===== config.mk =====
export PLATFORM = asap7
export DESIGN_NAME = program_loader
export DESIGN_NICKNAME = d
export VERILOG_FILES = /design/src/rtl/program_loader.sv
export SDC_FILE = /design/constraint.sdc
export NUM_CORES = 1
export LEC_CHECK = 0
export ABC_CLOCK_PERIOD_IN_PS = 610
export BUFFER_PORTS_ARGS = -buffer_cell BUFx2_ASAP7_75t_R
export CORE_MARGIN = 1.5
export CORE_UTILIZATION = 60
export CORNER = TC
export CTS_BUF_LIST = BUFx8_ASAP7_75t_R
export DETAILED_ROUTE_END_ITERATION = 12
export GPL_ROUTABILITY_DRIVEN = 1
export PLACE_DENSITY_LB_ADDON = 0.3
export SETUP_SLACK_MARGIN = 40.0
export SLEW_MARGIN = 20
export SYNTH_ARGS = -nofsm -noshare
export SYNTH_HDL_FRONTEND = slang
export SYNTH_SLANG_ARGS = --single-unit

===== constraint.sdc =====
# times in ps, capacitances in fF
create_clock -name clk -period 610 [get_ports clk]
set_input_delay 152.5 -clock clk [delete_from_list [all_inputs] [get_ports clk]]
set_output_delay 152.5 -clock clk [all_outputs]
set_load 5 [all_outputs]

===== src/rtl/program_loader.sv =====
// Byte-stream boot loader: assembles a framed little-endian program image into
// 32-bit instruction-memory writes and holds the core in reset until a good load.
module program_loader #(
    parameter int          MEMORY_DEPTH = 512,
    parameter int          DATA_WIDTH   = 32,
    parameter logic [31:0] BASE_ADDRESS = 32'h0040_0000
) (
    input  logic                  clk,
    input  logic                  reset,
    input  logic                  start,
    input  logic [7:0]            ByteIn,
    input  logic                  ByteValid,
    output logic                  ByteReady,
    output logic                  ImemWrite,
    output logic [31:0]           ImemAddress,
    output logic [DATA_WIDTH-1:0] ImemData,
    output logic                  CoreReset,
    output logic                  Busy,
    output logic                  Done,
    output logic                  Error
);

    typedef enum logic [2:0] {
        S_IDLE,
        S_LEN_LO,
        S_LEN_HI,
        S_DATA,
        S_WRITE,
        S_CHECK,
        S_DONE,
        S_ERROR
    } state_t;

    localparam logic [15:0] MAX_WORDS = 16'(MEMORY_DEPTH);

    state_t                  state_q, state_d;
    logic [15:0]             idx_q, idx_d;
    logic [1:0]              cnt_q, cnt_d;
    logic [7:0]              sum_q, sum_d;
    logic [15:0]             len_q, len_d;
    logic [DATA_WIDTH-1:0]   data_q, data_d;
    logic [31:0]             addr_q, addr_d;
    logic                    ready_q, ready_d;
    logic                    write_q, write_d;
    logic                    busy_q, busy_d;
    logic                    done_q, done_d;
    logic                    error_q, error_d;
    logic                    core_rst_q, core_rst_d;

    logic                    xfer;
    logic [15:0]             len_full;
    logic [15:0]             idx_next;

    assign xfer     = ByteValid && ready_q;
    assign len_full = {ByteIn, len_q[7:0]};
    assign idx_next = idx_q + 16'd1;

    always_comb begin
        state_d = state_q;
        idx_d   = idx_q;
        cnt_d   = cnt_q;
        sum_d   = sum_q;
        len_d   = len_q;
        data_d  = data_q;
        addr_d  = addr_q;
        case (state_q)
            S_IDLE, S_DONE, S_ERROR: begin
                if (start) begin
                    state_d = S_LEN_LO;
                    idx_d   = '0;
                    cnt_d   = '0;
                    sum_d   = '0;
                    data_d  = '0;
                end
            end
            S_LEN_LO: begin
                if (xfer) begin
                    len_d[7:0] = ByteIn;
                    state_d    = S_LEN_HI;
                end
            end
            S_LEN_HI: begin
                if (xfer) begin
                    len_d[15:8] = ByteIn;
                    if (len_full > MAX_WORDS)
                        state_d = S_ERROR;
                    else if (len_full == 16'd0)
                        state_d = S_CHECK;
                    else
                        state_d = S_DATA;
                end
            end
            S_DATA: begin
                if (xfer) begin
                    data_d[{cnt_q, 3'b000} +: 8] = ByteIn;
                    sum_d = sum_q + ByteIn;
                    cnt_d = cnt_q + 2'd1;
                    // Address is captured on the way into WRITE so it is stable for the strobe.
                    if (cnt_q == 2'd3) begin
                        state_d = S_WRITE;
                        addr_d  = BASE_ADDRESS + {14'd0, idx_q, 2'b00};
                    end
                end
            end
            S_WRITE: begin
                idx_d   = idx_next;
                state_d = (idx_next == len_q) ? S_CHECK : S_DATA;
            end
            S_CHECK: begin
                if (xfer)
                    state_d = (ByteIn == sum_q) ? S_DONE : S_ERROR;
            end
            default: state_d = S_IDLE;
        endcase

        // Outputs are decoded from the next state so they come straight from flops.
        ready_d    = (state_d == S_LEN_LO) || (state_d == S_LEN_HI) ||
                     (state_d == S_DATA)   || (state_d == S_CHECK);
        write_d    = (state_d == S_WRITE);
        busy_d     = !((state_d == S_IDLE) || (state_d == S_DONE) || (state_d == S_ERROR));
        done_d     = (state_d == S_DONE);
        error_d    = (state_d == S_ERROR);
        core_rst_d = (state_d != S_DONE);
    end

    always_ff @(posedge clk or posedge reset) begin
        if (reset) begin
            state_q    <= S_IDLE;
            idx_q      <= '0;
            cnt_q      <= '0;
            sum_q      <= '0;
            len_q      <= '0;
            data_q     <= '0;
            addr_q     <= BASE_ADDRESS;
            ready_q    <= 1'b0;
            write_q    <= 1'b0;
            busy_q     <= 1'b0;
            done_q     <= 1'b0;
            error_q    <= 1'b0;
            core_rst_q <= 1'b1;
        end else begin
            state_q    <= state_d;
            idx_q      <= idx_d;
            cnt_q      <= cnt_d;
            sum_q      <= sum_d;
            len_q      <= len_d;
            data_q     <= data_d;
            addr_q     <= addr_d;
            ready_q    <= ready_d;
            write_q    <= write_d;
            busy_q     <= busy_d;
            done_q     <= done_d;
            error_q    <= error_d;
            core_rst_q <= core_rst_d;
        end
    end

    assign ByteReady   = ready_q;
    assign ImemWrite   = write_q;
    assign ImemAddress = addr_q;
    assign ImemData    = data_q;
    assign CoreReset   = core_rst_q;
    assign Busy        = busy_q;
    assign Done        = done_q;
    assign Error       = error_q;

endmodule


[Word-level counts from Yosys, hierarchy flattened]
Index checks and enable logic that the tools add are counted.
Storage, ports and cells
  register bits after elaboration: 115
  output and inout bits: 70
  word-level logic and storage cells: 83
Operators by class
  add/sub/neg operators: 5
  order comparisons: 1
  eq/ne operators: 20
  shift-type cells: 2
  multiplexer cells: 23
  reductions and logical operators: 18
Operators by type and width (count)
  32-bit 2-to-1 mux: 2
  32-bit case mux with 2 select lines: 1
  32-bit bitwise mux: 1
  16-bit case mux with 2 select lines: 1
  8-bit by 7-bit variable shift with 32-bit output (first input constant): 1
  8-bit by 7-bit indexed part select with 32-bit output: 1
  3-bit 2-to-1 mux: 9
  23-bit by 18-bit adder with 24-bit output (first input constant): 1
  3-bit == test (second input constant): 8
  3-bit case mux with 6 select lines: 1
  16-bit by 1-bit adder with 16-bit output (second input constant): 1
  16-bit == test: 1
  16-bit by 10-bit greater-than comparator with 1-bit output (second input constant): 1
  16-bit zero test: 1
  16-bit 2-to-1 mux: 1
  8-bit 2-to-1 mux: 2
  8-bit case mux with 2 select lines: 1
  3-bit by 2-bit == test with 1-bit output (second input constant): 4
  8-bit adder: 1
  8-bit == test: 1
  5-bit negator with 7-bit output: 1
  3-bit by 1-bit == test with 1-bit output (second input constant): 2
  3-bit zero test: 2
  2-bit AND reduction: 3
  other kinds (13): 21

[Longest topological paths before layout]
Gate-level depths: netlist of run 1.
  word-level depth: 9
  mapped depth: 14

[Least setup slack after synthesis of run 1]
OpenSTA, ideal clock, no wires.
  path type: input to register
  start: input ByteIn[0]
  end: register sum_q[7]
  setup time: 18.9 ps
  arrival: 474.5 ps
  slack: 116.6 ps
  stages on the path: 14
  path through: BUFx2 NAND2x1 FAx1 FAx1 INVx1 FAx1 INVx1 FAx1 INVx1 FAx1 FAx1 XNOR2x2 AO21x1 OA21x2
Between the ends
  word-level cells in the longest chain between the ends: 3
RTL lines
  start: declaration: RTL line 11  | input logic [7:0] ByteIn,
  8-bit adder: RTL line 96  | sum_d = sum_q + ByteIn;
  8-bit 2-to-1 mux: RTL line 94  | if (xfer) begin
  8-bit case mux with 2 select lines: RTL line 66  | case (state_q)
  end signal: assignment: RTL line 145  | sum_q <= sum_d;
  end: declaration: RTL line 39  | logic [7:0] sum_q, sum_d;
Every way passes these cells. The select of a mux whose other input is x is not followed.
A chain may end at the register's enable or synchronous reset.

[Worst setup path after layout of run 1]
Same ends and word-level chain as after synthesis.

==> results of run 1 <==
area by class of cell:
type                    instances  area [sq um]  area share [%]
multi-input cells             291          32.3            36.2
well taps                      82          2.39            2.68
tie cells                     115          5.03            5.65
clock buffers                  10          1.75            1.96
clock inverters                 5         0.350           0.393
inverters                      97          4.29            4.81
flip-flops and latches         99          37.5            42.1
repair buffers                 69          5.50            6.17
kinds of logic after synthesis:
kind of cell / after synthesis
buffers and inverters: 139
AND/OR/NAND/NOR: 110
XOR/XNOR: 28
adder cells (fa/ha/maj): 6
other: 2
flip-flops: 99
AO/OA/AOI/OAI: 147
worst max path at each step:
| stage | slack [ps] | startpoint | cells after the start | endpoint |
|---|---|---|---|---|
| global placement | 99 | ByteIn[0] | 14 | sum_q[7]$_DFFE_PP0P_ |
| finish | 145 | ByteIn[0] | 14 | sum_q[7]$_DFFE_PP0P_ |
| floorplan | 80 | reset | 1 | CoreReset$_DFF_PP1_ |
| CTS | 145 | ByteIn[0] | 14 | sum_q[7]$_DFFE_PP0P_ |
| detailed placement | 91 | ByteIn[0] | 14 | sum_q[7]$_DFFE_PP0P_ |
| global route | 134 | ByteIn[0] | 14 | sum_q[7]$_DFFE_PP0P_ |
worst max-delay path, delay by kind of cell:
kind            cells  cell delay [ps]
compound gates      2               41
buf+inv             4               82
simple gates        1               24
xor+xnor            1               37
fa+ha+maj           6              162
layout by cell type, fill, tap and decap left out, types with 9 or more instances in the layout:
cell type	n
AND4x1	9
XNOR2x2	19
AO22x1	33
OR3x1	21
OAI21x1	13
NOR2x1	10
TIEHIx1	100
OR2x2	10
OA21x2	46
AND3x1	9
AO32x1	10
BUFx2	65
DFFASRHQNx1	99
TIELOx1	15
INVx1	95
NAND2x1	32
BUFx8	10
XOR2x2	9
OR4x1	9
AO21x1	33
report_power, final:
part	total, W	switching [W]	leakage (nW)	internal (W)
registers	0.000316	0.0000484	15.9	0.000267
logic	0.000445	0.000256	39.1	0.000189
clock network	0.000123	0.0000646	2.75	0.0000588
total	0.000884	0.000369	57.8	0.000515
state kept, by name, indices dropped and copies added, names as in the netlist:
signal / cells
ImemData: 32
ImemAddress: 16
idx_q: 16
len_q: 16
sum_q: 8
state_q: 3
cnt_q: 2
Busy: 1
ByteReady: 1
CoreReset: 1
Done: 1
Error: 1
ImemWrite: 1
routing by layer:
metal,vias to the layer above,part of all wire (%)
M2,2931,36
M6,0,0
M3,482,48
M1,1916,-
M5,0,3.0
M7,-,0
M4,69,13
metrics by stage:
stage | power [W] | cells | setup WS [ps]
6_report | 0.000884 | 768 | 145
5_1_grt | 0.000914 | 768 | 134
4_1_cts | 0.000883 | 766 | 145
3_5_place_dp | 0.000762 | 751 | 90.7
3_3_place_gp | 0.000756 | 751 | 99.5
2_1_floorplan | 0.000682 | 644 | 79.9
==> run metrics, run 1 <==
PortBufs 65; most instantiated cells after synthesis DFFASRHQNx1 (99), INVx1 (96), OA21x2 (46); Worst Setup Start Kind input port; Pleak 57.8 nW; Nets 700; area of placed instances 86.4 sq um; WL final 1530 microns; Avg Vias per Cell 7.03; DRT Pass-1 Iters 4; Final Max Slew Viols 0; routability congestion estimate 0.559; M2 usage 22.4%; DRC viols 0; Hold Path End sum_q[5]$_DFFE_PP0P_; Initial Utilization 61.6%; clock sink count 99; Setup crit end kind flop; total track usage 9.16%; post-synthesis adder-cell area fraction 1.58%; CTS Hold Bufs 0; Post-CTS Setup Bufs 0; routing usage on M3 17.6%; Syn Area/Cell 0.146 sq um; DR WL M4 195 microns; FF+latch count, synth 99; Clock Path Buffers 2; Worst R2R Setup Slack 191 ps; Worst Tran Pin Value 124 ps; Max-Cap Viols 0; synthesized area 77.4 sq um; worst-path cell with the longest stage delay XNOR2x2; Min Hold Slack 64.1 ps; fin util 71.0%; vias 5398; synth top area cells DFFASRHQNx1 (49%), OA21x2 (6.1%), AO22x1 (5.6%); Antenna Violating Nets Remaining 0; core box area 126 sq um; Async SR Flop Fraction 100%; initial drt markers 107; post-route design area 89.1 sq um; number of synthesis warnings 1; Clock Latency Late Sink 56 ps; reg2reg path depth 7; simple-gate share of the synthesized area 13.3%; Most used DFF post-synth DFFASRHQNx1; DIE HEIGHT 14.4 microns; hold path depth 1; first-pass GRT wire length 2470 microns; min-delay src sum_q[5]$_DFFE_PP0P_; Num CTS Buffers 9; Mapped Cells 531; Compound-Gate Fraction of Synth Area 21.0%; # IOs 82; pin count of the biggest net entering global routing 77; share of cells above drive strength 1 26.4%; setup tns final 0 ps; Die Width 14.4 microns; Hold Fails Final Rpt 0; total grt overflow 0; top-count cell post-synth DFFASRHQNx1; post-CTS sizing 0; Cell Rows 41; number of global-route vias before repair 4860; CP Class in -> reg; R2R Path Start idx_q[1]$_DFFE_PP0P_; Max FO, Critical Path 10; Reg clk slew, reported paths 19 ps; most area-hungry cell type in the Yosys netlist DFFASRHQNx1; reg-to-reg endpoint state_q[2]$_DFF_PP0_; top cell type's share of synthesized area 48.5%; max incr delay on CP 37 ps; WL per Instance 1.99 microns; period utilization 76.2%; slew margin rel. 61.4%; Achievable Freq 2150 MHz; Arrival @ worst endpoint 502 ps; outcome complete, no violations; CTS Root Buffer Type BUFx8; Routed M2 length 547 microns; CTS tree done; Synth cell types 35; CP Cell Sequence BUFx2 -> NAND2x1 -> FAx1 -> FAx1 -> INVx1 -> FAx1 -> INVx1 -> FAx1 -> INVx1 -> FAx1 -> FAx1 -> XNOR2x2 -> AO21x1 -> OA21x2; post-synthesis xor/xnor area fraction 5.80%; post-layout min period 465 ps; Die Area 206 sq um; min-delay worst type reg -> reg; P per Cell Area 9920 nW/um^2; DR WL M3 738 microns; grt M4 use 2.24%; area grow syn2layout 15.1%; H-tree depth 3; clock skew 3.71 ps; register area share after synthesis 48.5%; FILL cells 612; Worst Path Required 647 ps; Critical Path Most Common Cell FAx1; RSZ-0062 raised after global routing false; peak supply drop 3.95 mV; # setup viols final 0; post-DP HPWL 1120 microns; Antenna Cells 0; GR peak layer M2; largest family of logic cells by synthesized area compound AO/OA/AOI/OAI gates
Note: power is estimated with default switching activity, not from simulation.
==> run 2, diff against run 1 <==
Settings changed: ABC_CLOCK_PERIOD_IN_PS 610 to 450.
Clock period 610 ps to 450 ps, I/O delays scaled along.
==> run 2 against run 1 <==
Combinational power up 38%. Core utilization up 0.43 points. Largest cell class unchanged. Sequential power up 35%. Critical path type is now reg -> reg. Highest routed layer unchanged. Routed wire length up 1.5%. First-iteration DRC count up 42%.
==> run metrics, run 2 (synthesis gave the netlist of run 1 again) <==
outcome complete, no violations (unchanged); initial drt markers 152 (was 107); DR WL M3 757 microns (was 738 microns); Largest register FFs 32 (unchanged); total track usage 9.25% (was 9.16%); # IOs 82 (unchanged); post-DP HPWL 1160 microns (was 1120 microns); CP Class reg -> reg (was in -> reg); Die Area 206 sq um (unchanged); Num CTS Buffers 9 (unchanged); RSZ-0062 raised after global routing true (was false); Arrival @ worst endpoint 447 ps (was 502 ps); Avg Vias per Cell 6.99 (was 7.03); total grt overflow 0 (unchanged); P per Cell Area 13400 nW/um^2 (was 9920 nW/um^2); peak supply drop 6.21 mV (was 3.95 mV); number of global-route vias before repair 4924 (was 4860); Hold Fails Final Rpt 0 (unchanged); min-delay worst type reg -> reg (unchanged); DRC viols 0 (unchanged); DRT Pass-1 Iters 4 (unchanged); Clock Latency Late Sink 56 ps (about the same); Nets 709 (was 700); Worst Setup Start Kind flop (was input port); commonest cells after routing, fill and taps aside TIEHIx1 (100), DFFASRHQNx1 (99), INVx1 (94), BUFx2 (65), OA21x2 (46) (was TIEHIx1 (100), DFFASRHQNx1 (99), INVx1 (95), BUFx2 (65), OA21x2 (46)); Clock Path Buffers 2 (unchanged); PortBufs 65 (unchanged); Max-Cap Viols 0 (unchanged); Worst Path Required 488 ps (was 647 ps); # setup viols final 0 (unchanged); Max FO, Critical Path 2 (was 10); core box area 126 sq um (unchanged); first-pass GRT wire length 2480 microns (was 2470 microns); H-tree depth 3 (unchanged); DR WL M4 212 microns (was 195 microns); period utilization 90.9%; pin count of the biggest net entering global routing 56 (was 77); register area 37.5 sq um (unchanged); most common cell after layout, fill and taps aside TIEHIx1 (unchanged); routability congestion estimate 0.579 (was 0.559); Setup crit end kind flop (unchanged); WL final 1550 microns (was 1530 microns); Antenna Violating Nets Remaining 0 (unchanged); clock skew 3.42 ps (was 3.71 ps); Achievable Freq 2440 MHz; CTS tree done (unchanged); Final Max Slew Viols 0 (unchanged); post-route design area 89.6 sq um (was 89.1 sq um); Cell Rows 41 (unchanged); slew margin rel. 45.3% (was 61.4%); Initial Utilization 61.6% (unchanged); WL per Instance 2.00 microns (was 1.99 microns); area of the multi-input gates 32.3 sq um (about the same); FILL cells 655 (was 612); Worst Tran Pin Value 175 ps (was 124 ps); Die Width 14.4 microns (unchanged); clock sink count 99 (unchanged); share of cells above drive strength 1 27.5% (was 26.4%); Reg clk slew, reported paths 18 ps (was 19 ps); fin util 71.4% (was 71.0%); Pleak 59.0 nW (was 57.8 nW); area grow syn2layout 15.8% (was 15.1%); area of placed instances 87.4 sq um (was 86.4 sq um); post-layout min period 409 ps; Antenna Cells 0 (unchanged); setup tns final 0 ps (unchanged); DIE HEIGHT 14.4 microns (unchanged); CTS Root Buffer Type BUFx8 (unchanged); Routed M2 length 534 microns (was 547 microns); vias 5425 (was 5398)
-- run 2: changes by cell type in the layout (fill, tap and decap cells not counted), sizes merged --
cell / delta
BUF: +10
INV: -2
-- run 2: repair_timing --
action	CTS	global route
pin swaps	4	1
endpoints found under the setup margin	1	1
hold buffers	0	0
gates cloned	0	0
setup buffers	1	0
resized for setup	1	0
-- run 2: layout make-up --
cell class,count,area share [%]
clock buffers,11,2.15
clock inverters,3,0.211
inverters,97,4.81
multi-input cells,291,36.1
flip-flops and latches,99,41.9
well taps,82,2.67
tie cells,115,5.61
repair buffers,78,6.62
-- run 2: path summary, 6_finish.rpt --
kind / slack, ps / cells past startpoint / from / end
max in group asynchronous: 250 / 3 / reset / sum_q[6]$_DFFE_PP0P_
setup reg to reg: 41 / 14 / sum_q[0]$_DFFE_PP0P_ / sum_q[7]$_DFFE_PP0P_
min in group asynchronous: 89 / 2 / reset / ImemData[28]$_DFFE_PP0P_
hold reg to reg: 65 / 1 / sum_q[3]$_DFFE_PP0P_ / sum_q[3]$_DFFE_PP0P_
hold / removal: 65 / 1 / sum_q[3]$_DFFE_PP0P_ / sum_q[3]$_DFFE_PP0P_
setup / recovery: 41 / 14 / sum_q[0]$_DFFE_PP0P_ / sum_q[7]$_DFFE_PP0P_
-- run 2: power breakdown --
group	switching [W]	internal, W	leakage [nW]	total [W]
clock	0.0000826	0.0000849	2.81	0.000168
combinational	0.000352	0.000260	40.2	0.000612
sequential	0.0000631	0.000362	15.9	0.000426
total	0.000498	0.000708	59.0	0.00121
-- run 2: layer usage --
metal | vias up | part of all wire, % | global-route usage (%)
M5 | 0 | 3.1 | 3.03
M3 | 472 | 49 | 18.1
M1 | 1933 | - | -
M7 | - | 0 | 0
M4 | 65 | 14 | 2.14
M2 | 2955 | 34 | 22.3
M6 | 0 | 0 | 0
-- run 2: worst max-delay path: stages, from the launching register on --
cell	delay, ps
DFFASRHQNx1	64
INVx2	15
NAND2x2	15
FAx1	24
FAx1	29
INVx1	20
FAx1	24
INVx1	20
FAx1	25
INVx1	20
FAx1	31
FAx1	29
XNOR2x2	36
AO21x1	19
OA21x2	20
-- run 2: metrics by stage --
stage	power [W]	hold WS [ps]	setup slack (ps)	std cells
6_report	0.00121	65.5	40.9	776
5_1_grt	0.00125	68.2	23.3	776
4_1_cts	0.00121	65.7	33.7	776
3_5_place_dp	0.00104	65.3	-19.0	761
3_3_place_gp	0.00103	64.6	-12.0	761
2_1_floorplan	0.000926	62.2	6.02	644
==> run 3, diff against run 2 <==
Settings changed: ABC_CLOCK_PERIOD_IN_PS 450 to 442, GPL_TIMING_DRIVEN set to 0, SETUP_SLACK_MARGIN 40.0 to 20.0.
Clock period 450 ps to 442 ps, I/O delays scaled along.
==> run 3 against run 2 <==
Count of clock-buffer cells in the layout rose by 2. Hold slack got worse by 0.19 ps. Clock power rose by 13%. Non-clock buffer count rose by 30. Critical path type unchanged. Critical endpoint unchanged. Largest cell class unchanged.
==> run metrics, run 3 (synthesis gave the netlist of run 1 again) <==
outcome complete, no violations (unchanged); Hold Fails Final Rpt 0 (unchanged); fin util 74.3% (was 71.4%); area grow syn2layout 20.5% (was 15.8%); Setup crit end kind flop (unchanged); Clock Latency Late Sink 55 ps (was 56 ps); Max FO, Critical Path 2 (unchanged); clock skew 3.40 ps (was 3.42 ps); Clock Power Share 15.0% (was 13.9%); Reg clk slew, reported paths 18 ps (about the same); hold path depth 1 (unchanged); FILL cells 616 (was 655); pin count of the biggest net entering global routing 51 (was 56); Critical Path Stages 14 (unchanged); Worst Path Required 479 ps (was 488 ps); setup tns final 0 ps (unchanged); Nets 739 (was 709); Pleak 65.0 nW (was 59.0 nW); DR WL M4 201 microns (was 212 microns); min-delay worst type reg -> reg (unchanged); most common cell after layout, fill and taps aside TIEHIx1 (unchanged); Final Max Slew Viols 0 (unchanged); DR WL M3 788 microns (was 757 microns); vias 5469 (was 5425); PortBufs 62 (was 65); clock sink count 99 (unchanged); H-tree depth 3 (unchanged); max incr delay on CP 66 ps (was 64 ps); slew margin rel. 72.9% (was 45.3%); Buf/Inv on CP 4 (unchanged); CP Cell Sequence INVx2 -> NAND2x2 -> FAx1 -> FAx1 -> INVx1 -> FAx1 -> INVx1 -> FAx1 -> INVx1 -> FAx1 -> FAx1 -> XNOR2x2 -> AO21x1 -> OA21x2 (unchanged); Antenna Violating Nets Remaining 0 (unchanged); post-DP HPWL 1210 microns (was 1160 microns); DIE HEIGHT 14.4 microns (unchanged); P per Cell Area 13500 nW/um^2 (was 13400 nW/um^2); CTS Root Buffer Type BUFx8 (unchanged); Cell Rows 41 (unchanged); WL final 1590 microns (was 1550 microns); first-pass GRT wire length 2520 microns (was 2480 microns); R2R Path Start sum_q[0]$_DFFE_PP0P_ (unchanged); Num CTS Buffers 9 (unchanged); total grt overflow 0 (unchanged); Arrival @ worst endpoint 453 ps (was 447 ps); final setup margin 26.2 ps (was 40.9 ps); peak supply drop 5.42 mV (was 6.21 mV); kind of cell adding the most delay to the critical path adder cells (unchanged); DRC viols 0 (unchanged); Die Width 14.4 microns (unchanged); Sequential Power Share 33.9% (was 35.3%); internal power 0.000746 W (was 0.000708 W); switch share 40.7% (was 41.3%); Critical Path Most Common Cell FAx1 (unchanged); period utilization 94.1% (was 90.9%); Initial Utilization 61.6% (unchanged); number of global-route vias before repair 4926 (was 4924); CP Class reg -> reg (unchanged); Die Area 206 sq um (unchanged); Worst R2R Setup Slack 26 ps (was 41 ps); CTS tree done (unchanged); core box area 126 sq um (unchanged); routability congestion estimate 0.580 (was 0.579); min-delay src sum_q[4]$_DFFE_PP0P_ (was sum_q[3]$_DFFE_PP0P_); total track usage 9.46% (was 9.25%); Largest register FFs 32 (unchanged); WL per Instance 1.96 microns (was 2.00 microns); initial drt markers 214 (was 152); Achievable Freq 2410 MHz (was 2440 MHz); commonest cells after routing, fill and taps aside TIEHIx1 (100), DFFASRHQNx1 (99), BUFx2 (97), INVx1 (93), OA21x2 (46) (was TIEHIx1 (100), DFFASRHQNx1 (99), INVx1 (94), BUFx2 (65), OA21x2 (46)); Worst Tran Pin Value 86.6 ps (was 175 ps); Hold Path End sum_q[4]$_DFFE_PP0P_ (was sum_q[3]$_DFFE_PP0P_); share of cells above drive strength 1 30.9% (was 27.5%); Post-Place Worst Slack -44.5 ps (was -19.0 ps); Max-Cap Viols 0 (unchanged); # IOs 82 (unchanged); Logic pwr share 51.1% (was 50.8%); worst-path cell with the longest stage delay DFFASRHQNx1 (unchanged); Antenna Cells 0 (unchanged); reg-to-reg endpoint sum_q[7]$_DFFE_PP0P_ (unchanged); RSZ-0062 raised after global routing true (unchanged); reg2reg path depth 14 (unchanged); switching pwr 0.000513 W (was 0.000498 W); # setup viols final 0 (unchanged); CTS Hold Bufs 0 (unchanged); Avg Vias per Cell 6.77 (was 6.99); DRT Pass-1 Iters 3 (was 4); post-layout min period 416 ps (was 409 ps); Worst Setup Start Kind flop (unchanged); Routed M2 length 547 microns (was 534 microns); Clock Path Buffers 2 (unchanged)
-- run 3: final cells by class --
cell class	instances	area [sq um]	share of cell area, %
Buffer	42	3.50	3.75
Clock buffer	13	2.27	2.44
Clock inverter	3	0.233	0.250
Inverter	97	4.34	4.66
Multi-Input combinational cell	291	32.3	34.7
Sequential cell	99	37.5	40.3
Tap cell	82	2.39	2.57
Tie cell	115	5.03	5.40
Timing Repair Buffer	66	5.58	5.99
-- run 3: layer usage --
layer,vias to the layer above,track usage (%),share of wire (%)
M7,-,0,0
M6,0,0,0
M5,0,2.85,3.1
M4,61,2.29,13
M3,417,18.6,50
M2,2996,22.8,34
M1,1995,-,-
-- run 3: worst register-to-register path, stage delays in order (launching register included) --
cell and delay [ps]:
DFFASRHQNx1 66, INVx2 16, NAND2x2 16, FAx1 26
FAx1 31, INVx1 18, FAx1 23, INVx1 19
FAx1 24, INVx1 20, FAx1 35, FAx1 28
XNOR2x2 37, AO21x1 20, OA21x2 21
-- run 3: per-stage QoR --
stage	total power (W)	hold slack (ps)	cell area (sq um)	std cells
2_1_floorplan	0.000943	62.2	82.7	644
3_3_place_gp	0.00106	64.0	89.6	788
3_5_place_dp	0.00107	65.0	90.5	790
4_1_cts	0.00126	65.0	93.2	808
5_1_grt	0.00130	67.5	93.2	808
6_report	0.00126	65.3	93.2	808
-- run 3: worst max path at each step --
stage	endpoint	from	slack (ps)
2_1_floorplan	sum_q[7]$_DFFE_PP0P_	ByteIn[0]	0.02
3_3_place_gp	sum_q[7]$_DFFE_PP0P_	ByteIn[1]	-38
3_5_place_dp	sum_q[7]$_DFFE_PP0P_	ByteIn[1]	-45
4_1_cts	sum_q[7]$_DFFE_PP0P_	sum_q[0]$_DFFE_PP0P_	22
5_1_grt	sum_q[7]$_DFFE_PP0P_	sum_q[0]$_DFFE_PP0P_	8
6_report	sum_q[7]$_DFFE_PP0P_	sum_q[0]$_DFFE_PP0P_	26
-- run 3: power by group through the flow --
stage | Clock [W] | Sequential [W] | Combinational (W)
after floorplan | 0 | 0.000424 | 0.000519
after global placement | 0 | 0.000431 | 0.000625
after detailed placement | 0 | 0.000432 | 0.000639
after CTS | 0.000191 | 0.000426 | 0.000643
after global routing | 0.000199 | 0.000431 | 0.000671
final | 0.000189 | 0.000426 | 0.000643
-- run 3: timing repair --
item	in CTS	in global routing
setup buffers	2	0
endpoints found under the setup margin	1	1
cloned	0	0
pin swaps	8	5
gates resized for setup	3	0
